<file path="src/rtl/td4_seq_if.sv">
// Run-control / decode bus between the td4 core and its sequencer.
// Latency: none, this is wiring only.
// Backpressure: none; the core stalls purely through ce.
//
// Signals (master = core/debug side, slave = td4_seq):
//   instr[7:0]                  current instruction from ROM
//   pc[3:0]                     current program counter
//   alu_co                      adder carry out for the current instruction
//   run, step, halt             run-control commands
//   brk_adr[3:0], brk_valid     breakpoint address and arm
//   ce                          execute enable
//   select_a, select_b          data-selector control
//   load0..load3                load strobes for A, B, OUT, PC
//   carry                       registered carry flag
//   state[1:0]                  00=HALT 01=RUN 10=STEP
//   brk_hit                     sticky breakpoint-hit flag
//   instr_cnt[CNT_W-1:0]        saturating executed-instruction count
interface td4_seq_if #(
    parameter int CNT_W = 8
);
    logic [7:0]       instr;
    logic [3:0]       pc;
    logic             alu_co;
    logic             run;
    logic             step;
    logic             halt;
    logic [3:0]       brk_adr;
    logic             brk_valid;
    logic             ce;
    logic             select_a;
    logic             select_b;
    logic             load0;
    logic             load1;
    logic             load2;
    logic             load3;
    logic             carry;
    logic [1:0]       state;
    logic             brk_hit;
    logic [CNT_W-1:0] instr_cnt;

    modport master (
        output instr, pc, alu_co, run, step, halt, brk_adr, brk_valid,
        input  ce, select_a, select_b, load0, load1, load2, load3,
               carry, state, brk_hit, instr_cnt
    );

    modport slave (
        input  instr, pc, alu_co, run, step, halt, brk_adr, brk_valid,
        output ce, select_a, select_b, load0, load1, load2, load3,
               carry, state, brk_hit, instr_cnt
    );
endinterface

</file>
<file path="src/rtl/td4_seq.sv">
// td4 run-control and instruction-decode sequencer (HALT/RUN/STEP, carry, breakpoint).
// Latency: decode 0 cycles; carry, state and count update 1 cycle after a ce edge.
// Backpressure: the core stalls by ce=0; commands are sampled every edge, no handshake.
//
// Ports: clk, reset (async active-high), bus (td4_seq_if.slave; see td4_seq_if.sv).
// Optional feature: define TD4_SEQ_BRK_EN to enable breakpoint handling; without it
// brk_adr/brk_valid are ignored and brk_hit reads 0.
module td4_seq #(
    parameter int CNT_W = 8
) (
    input  logic      clk,
    input  logic      reset,
    td4_seq_if.slave  bus
);

    typedef enum logic [1:0] {
        ST_HALT = 2'b00,
        ST_RUN  = 2'b01,
        ST_STEP = 2'b10
    } state_t;

    localparam logic [CNT_W-1:0] CNT_MAX = '1;

    state_t           state_q, state_d;
    logic             carry_q, carry_d;
    logic             brk_hit_q, brk_hit_d;
    logic [CNT_W-1:0] cnt_q, cnt_d;
    logic             brk_cyc;
    logic             ce;
`ifdef TD4_SEQ_BRK_EN
    // Set for the first RUN cycle so a resumed run steps over the breakpoint.
    logic             first_q, first_d;
`endif

    // Immediate field belongs to the datapath; the breakpoint inputs are only
    // consumed when the feature is built in.
    logic unused_inputs;
    assign unused_inputs = ^{bus.instr[3:0], bus.brk_adr, bus.brk_valid};

    always_comb begin
        brk_cyc = 1'b0;
`ifdef TD4_SEQ_BRK_EN
        brk_cyc = (state_q == ST_RUN) && !first_q && bus.brk_valid
                  && (bus.pc == bus.brk_adr);
`endif
    end

    // A breakpoint cycle suppresses execution of the instruction at brk_adr.
    assign ce = ((state_q == ST_RUN) || (state_q == ST_STEP)) && !brk_cyc;

    always_comb begin
        state_d   = state_q;
        brk_hit_d = brk_hit_q;
`ifdef TD4_SEQ_BRK_EN
        first_d   = 1'b0;
`endif
        unique case (state_q)
            ST_HALT: begin
                // halt > step > run
                if (!bus.halt) begin
                    if (bus.step) begin
                        state_d   = ST_STEP;
                        brk_hit_d = 1'b0;
                    end else if (bus.run) begin
                        state_d   = ST_RUN;
                        brk_hit_d = 1'b0;
`ifdef TD4_SEQ_BRK_EN
                        first_d   = 1'b1;
`endif
                    end
                end
            end
            ST_RUN: begin
                if (brk_cyc) begin
                    brk_hit_d = 1'b1;
                end
                if (bus.halt || brk_cyc) begin
                    state_d = ST_HALT;
                end
            end
            ST_STEP: state_d = ST_HALT;
            default: state_d = ST_HALT;
        endcase

        carry_d = ce ? bus.alu_co : carry_q;

        cnt_d = cnt_q;
        if (ce && (cnt_q != CNT_MAX)) begin
            cnt_d = cnt_q + 1'b1;
        end
    end

    always_ff @(posedge clk or posedge reset) begin
        if (reset) begin
            state_q   <= ST_HALT;
            carry_q   <= 1'b0;
            brk_hit_q <= 1'b0;
            cnt_q     <= '0;
`ifdef TD4_SEQ_BRK_EN
            first_q   <= 1'b0;
`endif
        end else begin
            state_q   <= state_d;
            carry_q   <= carry_d;
            brk_hit_q <= brk_hit_d;
            cnt_q     <= cnt_d;
`ifdef TD4_SEQ_BRK_EN
            first_q   <= first_d;
`endif
        end
    end

    // Decode: selectors are free-running, load strobes only fire when committing.
    // JNC (1110) loads PC only with carry clear; JMP (1111) always loads.
    assign bus.select_a = bus.instr[4] | bus.instr[7];
    assign bus.select_b = bus.instr[5];
    assign bus.load0    = ce & ~bus.instr[7] & ~bus.instr[6];
    assign bus.load1    = ce & ~bus.instr[7] &  bus.instr[6];
    assign bus.load2    = ce &  bus.instr[7] & ~bus.instr[6];
    assign bus.load3    = ce &  bus.instr[7] &  bus.instr[6] & (bus.instr[4] | ~carry_q);

    assign bus.ce        = ce;
    assign bus.carry     = carry_q;
    assign bus.state     = state_q;
    assign bus.brk_hit   = brk_hit_q;
    assign bus.instr_cnt = cnt_q;

endmodule
</file>
<file path="src/flat_wrapper.sv">
// flat-port wrapper written by rule: the top's interface ports become plain ports
module td4_seq_flat 
#(
    parameter int CNT_W = 8
)
  (clk, reset, bus_instr, bus_pc, bus_alu_co, bus_run, bus_step, bus_halt, bus_brk_adr, bus_brk_valid, bus_ce, bus_select_a, bus_select_b, bus_load0, bus_load1, bus_load2, bus_load3, bus_carry, bus_state, bus_brk_hit, bus_instr_cnt);
  td4_seq_if #(.CNT_W(CNT_W)) bus_i ();
  input  logic clk;
  input  logic reset;
  input wire logic [$bits(bus_i.instr)-1:0] bus_instr;
  input wire logic [$bits(bus_i.pc)-1:0] bus_pc;
  input wire logic [$bits(bus_i.alu_co)-1:0] bus_alu_co;
  input wire logic [$bits(bus_i.run)-1:0] bus_run;
  input wire logic [$bits(bus_i.step)-1:0] bus_step;
  input wire logic [$bits(bus_i.halt)-1:0] bus_halt;
  input wire logic [$bits(bus_i.brk_adr)-1:0] bus_brk_adr;
  input wire logic [$bits(bus_i.brk_valid)-1:0] bus_brk_valid;
  output wire logic [$bits(bus_i.ce)-1:0] bus_ce;
  output wire logic [$bits(bus_i.select_a)-1:0] bus_select_a;
  output wire logic [$bits(bus_i.select_b)-1:0] bus_select_b;
  output wire logic [$bits(bus_i.load0)-1:0] bus_load0;
  output wire logic [$bits(bus_i.load1)-1:0] bus_load1;
  output wire logic [$bits(bus_i.load2)-1:0] bus_load2;
  output wire logic [$bits(bus_i.load3)-1:0] bus_load3;
  output wire logic [$bits(bus_i.carry)-1:0] bus_carry;
  output wire logic [$bits(bus_i.state)-1:0] bus_state;
  output wire logic [$bits(bus_i.brk_hit)-1:0] bus_brk_hit;
  output wire logic [$bits(bus_i.instr_cnt)-1:0] bus_instr_cnt;
  assign bus_i.instr = bus_instr;
  assign bus_i.pc = bus_pc;
  assign bus_i.alu_co = bus_alu_co;
  assign bus_i.run = bus_run;
  assign bus_i.step = bus_step;
  assign bus_i.halt = bus_halt;
  assign bus_i.brk_adr = bus_brk_adr;
  assign bus_i.brk_valid = bus_brk_valid;
  assign bus_ce = bus_i.ce;
  assign bus_select_a = bus_i.select_a;
  assign bus_select_b = bus_i.select_b;
  assign bus_load0 = bus_i.load0;
  assign bus_load1 = bus_i.load1;
  assign bus_load2 = bus_i.load2;
  assign bus_load3 = bus_i.load3;
  assign bus_carry = bus_i.carry;
  assign bus_state = bus_i.state;
  assign bus_brk_hit = bus_i.brk_hit;
  assign bus_instr_cnt = bus_i.instr_cnt;
  td4_seq #(.CNT_W(CNT_W)) u_core (.clk(clk), .reset(reset), .bus(bus_i));
endmodule
</file>
<file path="config.mk">
export PLATFORM = ihp-sg13g2
export DESIGN_NAME = td4_seq_flat
export DESIGN_NICKNAME = d
export VERILOG_FILES = /design/src/rtl/td4_seq_if.sv /design/src/rtl/td4_seq.sv /design/src/flat_wrapper.sv
export SDC_FILE = /design/constraint.sdc
export NUM_CORES = 1
export LEC_CHECK = 0
export BUFFER_PORTS_ARGS = -buffer_cell sg13g2_buf_1
export CORE_AREA = 25 25 88 91
export CTS_CLUSTER_SIZE = 6
export DETAILED_ROUTE_END_ITERATION = 10
export DIE_AREA = 0 0 113 116
export PLACE_DENSITY = 0.59
export SETUP_SLACK_MARGIN = 0.5
export SYNTH_ARGS = -nofsm -noshare
export SYNTH_HDL_FRONTEND = slang
export SYNTH_SLANG_ARGS = --single-unit
</file>
<file path="constraint.sdc">
create_clock -name clk -period 3.2 [get_ports clk]
set_clock_uncertainty 0.2 [all_clocks]
set_input_delay 0.16 -clock clk [delete_from_list [all_inputs] [get_ports clk]]
set_output_delay 0.16 -clock clk [all_outputs]
set_load 0.05 [all_outputs]
</file>
==> results of run 1 <==
## through the flow
stage                     util (%)  cells  power (mW)  hold slack, ns
final                         32.1     92       0.484          0.0163
after global routing          32.1     92       0.508          0.0276
after CTS                     32.1     92       0.490          0.0135
after detailed placement      29.7     84       0.440          0.0977
after global placement        29.7     84       0.435          0.0861
after floorplan                  -     60       0.395          0.0163
## sequential cells by signal, summed over array words and instances (netlist names)
signal / flops
u_core.bus.state: 2
u_core.bus.instr_cnt: 8
u_core.bus.carry: 1
## cell usage in the layout (no fill, tap or decap), types with 3 or more instances in the layout
cell type	instances
nand2_1	4
nand4_1	3
dlygate4sd3_1	4
mux2_1	3
inv_1	7
buf_2	3
a21oi_1	5
dfrbpq_1	11
nor3_1	7
buf_1	26
## layout make-up
| class | instances | area, sq um | area share [%] |
|---|---|---|---|
| clock buffers | 3 | 27.2 | 2.11 |
| tie cells | 1 | 7.26 | 0.563 |
| repair buffers | 30 | 254 | 19.7 |
| clock inverters | 1 | 5.44 | 0.423 |
| flip-flops and latches | 11 | 539 | 41.8 |
| multi-input cells | 39 | 412 | 32.0 |
| inverters | 7 | 43.5 | 3.38 |
## cells by family (layout without fill, tap and decap cells)
kind of cell | after synthesis | in the layout | synth area share (%)
AND/OR/NAND/NOR | 26 | 26 | 23.9
flip-flops | 11 | 11 | 53.0
buffers and inverters | 9 | 41 | 5.71
AO/OA/AOI/OAI | 8 | 8 | 7.86
multiplexers | 4 | 4 | 7.32
other | 1 | 1 | 0.714
XOR/XNOR | 1 | 1 | 1.43
## metal layers
| layer | track usage (%) | wire length, um |
|---|---|---|
| Metal2 | 4.78 | 973 |
| Metal3 | 4.82 | 1270 |
| Metal4 | 0 | 44 |
| Metal5 | 0 | 0 |
## worst reg2reg max path: stages, from the launching register on
cell	delay [ns]
dfrbpq_1	0.26
nand4_1	0.29
nor3_1	0.21
mux2_1	0.20
## power by group
group	total [mW]	internal, mW	switching, mW
Clock	0.0480	0.0197	0.0281
Combinational	0.162	0.0459	0.116
Sequential	0.274	0.241	0.0336
Total	0.484	0.306	0.177
## final timing paths
check / slack, ns / from / depth (start not counted) / endpoint
max: 1.67 / u_core.bus.state[0] / 5 / bus_load3
min: 0.02 / bus_step / 4 / u_core.bus.state[0]
max reg2reg: 1.92 / u_core.bus.instr_cnt[2] / 3 / u_core.bus.instr_cnt[6]
min reg2reg: 0.11 / u_core.bus.state[1] / 1 / u_core.bus.state[0]
max in group asynchronous: 2.46 / reset / 3 / u_core.bus.state[0]
min in group asynchronous: 0.06 / reset / 2 / u_core.bus.state[1]
## repair_timing
item	CTS	global route
hold buffers	4	0
hold endpoints to repair	3	0
setup buffers	0	0
==> flow_metrics.env, run 1 <==
export IMPL_post_drt_via_cell_ratio=5.76
export IMPL_worst_pin_slew_ns=0.387
export IMPL_critPathRequiredTime_ns=2.84
export IMPL_antenna_found_initial=0
export IMPL_cts_resized=0
export IMPL_ant_nets=0
export IMPL_dieHeight_um=116
export IMPL_clk_pin_slew_ns=0.06
export IMPL_p_leak_nw=176
export IMPL_placed_area_sq_mm=0.00119
export IMPL_syn_cell_area_sq_mm=0.00102
export IMPL_avgRoutedWirePerCell_um=24.9
export IMPL_crit_type="flip-flop to output port"
export IMPL_synth_most_common_cell="dfrbpq_1"
export IMPL_design_area_sq_mm=0.00129
export IMPL_nets=116
export IMPL_cp_end_kind="output port"
export IMPL_dpl_hpwl_mm=1.84
export IMPL_outcome="complete, no violations"
export IMPL_cts_max_path_buffers=2
export IMPL_place_gp_congestion=0.560
export IMPL_yosys_area_top_type="dfrbpq_1"
export IMPL_cp_cell_sequence="xnor2_1 > inv_4 > nand2_1 > nor3_1 > buf_1"
export IMPL_drv_fanout=0
export IMPL_grt_pass1_wl_mm=3.48
export IMPL_drv_slew=0
export IMPL_drt_initial_drc_count=34
export IMPL_synth_area_leaders="dfrbpq_1, nor3_1, mux2_1"
export IMPL_grt_pass1_vias=543
export IMPL_tns_ns=0
export IMPL_path_delay_family="buffers and inverters"
export IMPL_firstDrtPassIters=4
export IMPL_worstPathArrival_ns=1.17
export IMPL_maxCapViolations=0
export IMPL_p_per_area_mw_per_mm2=375
export IMPL_hold_viol=0
export IMPL_track_usage_pct=2.41
export IMPL_grt_overflow_total=0
export IMPL_n_tap_cell=0
export IMPL_grt_max_degree=9
export IMPL_finalSetupViolCount=0
export IMPL_dieWidth_um=113
export IMPL_root_buffer="buf_2"
export IMPL_drive_above_1_share_pct=5.43
export IMPL_cpMaxStageDelayCell="xnor2_1"
export IMPL_min_period_over_period_pct=47.8
export IMPL_syn_avg_cell_area_sq_um=16.9
export IMPL_post_route_min_period_ns=1.53
export IMPL_cp_start_kind="flip-flop"
export IMPL_fp_row_count=17
export IMPL_syn_inst=60
export IMPL_start_util_pct=25.3
export IMPL_dieArea_sq_mm=0.0131
export IMPL_insertedDiodeCount=0
export IMPL_syn_num_nets=83
export IMPL_ir_drop_mv=0.854
export IMPL_synth_ff_type="dfrbpq_1"
export IMPL_setup_ws_ns=1.67
export IMPL_relSlewSlack_pct=84.6
export IMPL_vias=530
export IMPL_crit_fanout=8
export IMPL_io_buffers=25
export IMPL_synthTopCellsByCount="dfrbpq_1, nor3_1, inv_1"
export IMPL_yosysTopAreaCellShare_pct=53.0
export IMPL_pre_cts_ws_ns=1.85
export IMPL_tritoncts="built"
export IMPL_synth_seq_cells=11
export IMPL_synth_warnings=1
export IMPL_clock_latency_ns=0.16
export IMPL_cts_buffers=3
export IMPL_syn_to_final_growth_pct=26.8
export IMPL_ios=42
export IMPL_crit_buf_inv=2
export IMPL_htree_levels=1
export IMPL_fmax_mhz=653
export IMPL_ys_seq_area_share_pct=53.0
export IMPL_totalWireLength_mm=2.29
export IMPL_cpPeakStageDelay_ns=0.27
export IMPL_drc=0
export IMPL_rsz0062_at_grt="no"
export IMPL_synth_distinct_cells=23
export IMPL_nFillCells=262
export IMPL_core_sq_mm=0.00401
export IMPL_cts_sinks=11
export IMPL_hold_path_class="primary input to flip-flop"
No activity file was read; power rests on OpenSTA's default activity.
==> run 2: changes to the inputs <==
--- a/config.mk
+++ b/config.mk
@@ -5,12 +5,13 @@
 export SDC_FILE = /design/constraint.sdc
 export NUM_CORES = 1
 export LEC_CHECK = 0
+export ABC_AREA = 1
 export BUFFER_PORTS_ARGS = -buffer_cell sg13g2_buf_1
 export CORE_AREA = 25 25 88 91
 export CTS_CLUSTER_SIZE = 6
 export DETAILED_ROUTE_END_ITERATION = 10
 export DIE_AREA = 0 0 113 116
-export PLACE_DENSITY = 0.59
+export PLACE_DENSITY = 0.62
 export SETUP_SLACK_MARGIN = 0.5
 export SYNTH_ARGS = -nofsm -noshare
 export SYNTH_HDL_FRONTEND = slang
==> constraint.sdc (replaced) <==
create_clock -name clk -period 1.4 [get_ports clk]
set_clock_uncertainty 0.2 [all_clocks]
set_input_delay 0.07 -clock clk [delete_from_list [all_inputs] [get_ports clk]]
set_output_delay 0.07 -clock clk [all_outputs]
set_load 0.05 [all_outputs]
==> flow_metrics.env, run 2 <==
export IMPL_cp_end_kind="flip-flop"
export IMPL_maxCapViolations=0
export IMPL_tns_ns=0
export IMPL_critPathRequiredTime_ns=1.25
export IMPL_rr_endpoint="u_core.bus.instr_cnt[7]"
export IMPL_synth_warnings=1
export IMPL_synth_ff_type="dfrbpq_1"
export IMPL_finalSetupViolCount=0
export IMPL_fp_row_count=17
export IMPL_rsz0062_at_grt="yes"
export IMPL_cts_sinks=11
export IMPL_syn_num_nets=96
export IMPL_syn_inst=73
export IMPL_dp_cells=102
export IMPL_cts_max_path_buffers=2
export IMPL_ys_seq_area_share_pct=50.2
export IMPL_dieWidth_um=113
export IMPL_clock_latency_ns=0.17
export IMPL_totalWireLength_mm=2.91
export IMPL_hold_path_class="primary input to async pin"
export IMPL_syn_to_final_growth_pct=70.1
export IMPL_drive_above_1_share_pct=33.1
export IMPL_dieHeight_um=116
export IMPL_ir_drop_mv=3.23
export IMPL_drt_initial_drc_count=68
export IMPL_root_buffer="buf_2"
export IMPL_dieArea_sq_mm=0.0131
export IMPL_synth_most_common_cell="nand3_1"
export IMPL_design_area_sq_mm=0.00183
export IMPL_relSlewSlack_pct=90.7
export IMPL_largest_register_ffs=8
export IMPL_rr_startpoint="u_core.bus.instr_cnt[2]"
export IMPL_post_route_min_period_ns=1.14
export IMPL_clk_pin_slew_ns=0.07
export IMPL_yosysTopAreaCellShare_pct=50.2
export IMPL_synth_area_leaders="dfrbpq_1, nand3_1, nand2_1"
export IMPL_rrSetupSlack_ns=0.26
export IMPL_tritoncts="built"
export IMPL_start_util_pct=26.8
export IMPL_ios=42
export IMPL_p_leak_nw=151
export IMPL_ant_nets=0
export IMPL_nets=151
export IMPL_track_usage_pct=3.00
export IMPL_hold_viol=0
export IMPL_cp_start_kind="flip-flop"
export IMPL_layout_commonest_cell="buf_1"
export IMPL_hold_slack_ns=0.0155
export IMPL_io_buffers=25
export IMPL_outcome="complete, no violations"
export IMPL_worst_pin_slew_ns=0.232
export IMPL_nFillCells=251
export IMPL_firstDrtPassIters=4
export IMPL_grt_overflow_total=0
export IMPL_fin_cells=127
export IMPL_dpl_hpwl_mm=2.04
export IMPL_grt_max_degree=8
export IMPL_drv_slew=0
export IMPL_grt_pass1_vias=680
export IMPL_grt_pass1_wl_mm=4.33
export IMPL_worstPathArrival_ns=0.99
export IMPL_vias=639
export IMPL_drc=0
export IMPL_p_total_mw=1.02
export IMPL_placed_area_sq_mm=0.00133
export IMPL_fmax_mhz=877
export IMPL_avgRoutedWirePerCell_um=22.9
export IMPL_min_period_over_period_pct=81.5
export IMPL_p_per_area_mw_per_mm2=557
export IMPL_cts_buffers=3
export IMPL_ff2ff_path_depth=6
export IMPL_syn_cell_area_sq_mm=0.00107
export IMPL_post_drt_via_cell_ratio=5.03
export IMPL_final_cell_mix="buf_1, nand3_1, buf_2, buf_8, inv_1"
export IMPL_place_gp_congestion=0.547
export IMPL_n_tap_cell=0
export IMPL_insertedDiodeCount=0
export IMPL_synthTopCellsByCount="nand3_1, dfrbpq_1, inv_1, nand2_1, a21oi_1"
export IMPL_drv_fanout=0
export IMPL_htree_levels=1
export IMPL_yosys_area_top_type="dfrbpq_1"
export IMPL_crit_fanout=4
export IMPL_antenna_found_initial=0
export IMPL_core_sq_mm=0.00401
export IMPL_synth_distinct_cells=19
export IMPL_crit_type="flip-flop to flip-flop"
export IMPL_syn_avg_cell_area_sq_um=14.7
export IMPL_synth_seq_cells=11
run 2: cell type report:
| type | count | area (sq um) | share of cell area (%) |
|---|---|---|---|
| repair buffers | 52 | 688 | 37.6 |
| flip-flops and latches | 11 | 550 | 30.1 |
| multi-input cells | 48 | 484 | 26.5 |
| inverters | 11 | 65.3 | 3.57 |
| clock buffers | 3 | 27.2 | 1.49 |
| tie cells | 1 | 7.26 | 0.397 |
| clock inverters | 1 | 5.44 | 0.298 |
run 2: power breakdown:
group / switching (mW) / internal [mW]
logic: 0.213 / 0.183
registers: 0.0162 / 0.489
clock network: 0.0705 / 0.0451
total: 0.300 / 0.717
run 2: critical path, cell delays in order, from the launching register on:
cell	delay [ns]
dfrbpq_2	0.21
nand3_1	0.11
nor3_2	0.13
nand3_1	0.14
buf_1	0.10
buf_1	0.07
o21ai_1	0.08
run 2: worst max-delay path by stage:
| stage | from | to | cells after the start |
|---|---|---|---|
| 3_3_place_gp | u_core.bus.instr_cnt[0] | u_core.bus.instr_cnt[3] | 6 |
| 3_5_place_dp | u_core.bus.instr_cnt[0] | u_core.bus.instr_cnt[0] | 6 |
| 2_1_floorplan | u_core.bus.instr_cnt[0] | u_core.bus.instr_cnt[5] | 5 |
| 6_report | u_core.bus.instr_cnt[2] | u_core.bus.instr_cnt[7] | 6 |
| 4_1_cts | u_core.bus.instr_cnt[2] | u_core.bus.instr_cnt[1] | 6 |
| 5_1_grt | u_core.bus.instr_cnt[2] | u_core.bus.instr_cnt[0] | 6 |
run 2: through the flow:
stage / utilization (%) / worst slack (ns)
finish: 45.6 / 0.259
global route: 45.6 / 0.153
CTS: 41.4 / 0.239
detailed placement: 33.1 / 0.242
global placement: 33.1 / 0.243
floorplan: - / 0.0959
run 2: logic make-up after synthesis:
| family | Yosys count | share of synthesized area [%] |
|---|---|---|
| DFF | 11 | 50.2 |
| AOI/OAI and AO/OA | 8 | 6.76 |
| other | 1 | 0.676 |
| buffers and inverters | 13 | 7.09 |
| xor gates and xnor gates | 4 | 5.41 |
| and+or+nand+nor | 36 | 29.9 |
run 2: repair_timing:
action | 4_1_cts | 5_1_grt
setup buffers | 13 | 3
hold buffers | 5 | 0
setup endpoints to repair | 18 | 23
hold endpoints to repair | 4 | 0
pin swaps | 6 | 4
resized for setup | 24 | 27
run 2: per-layer routing:
metal	global-route usage, %	up-vias	wire length, um
Metal1	-	354	-
Metal2	6.47	275	1390
Metal3	5.57	10	1420
Metal4	0	0	89
Metal5	0	-	0
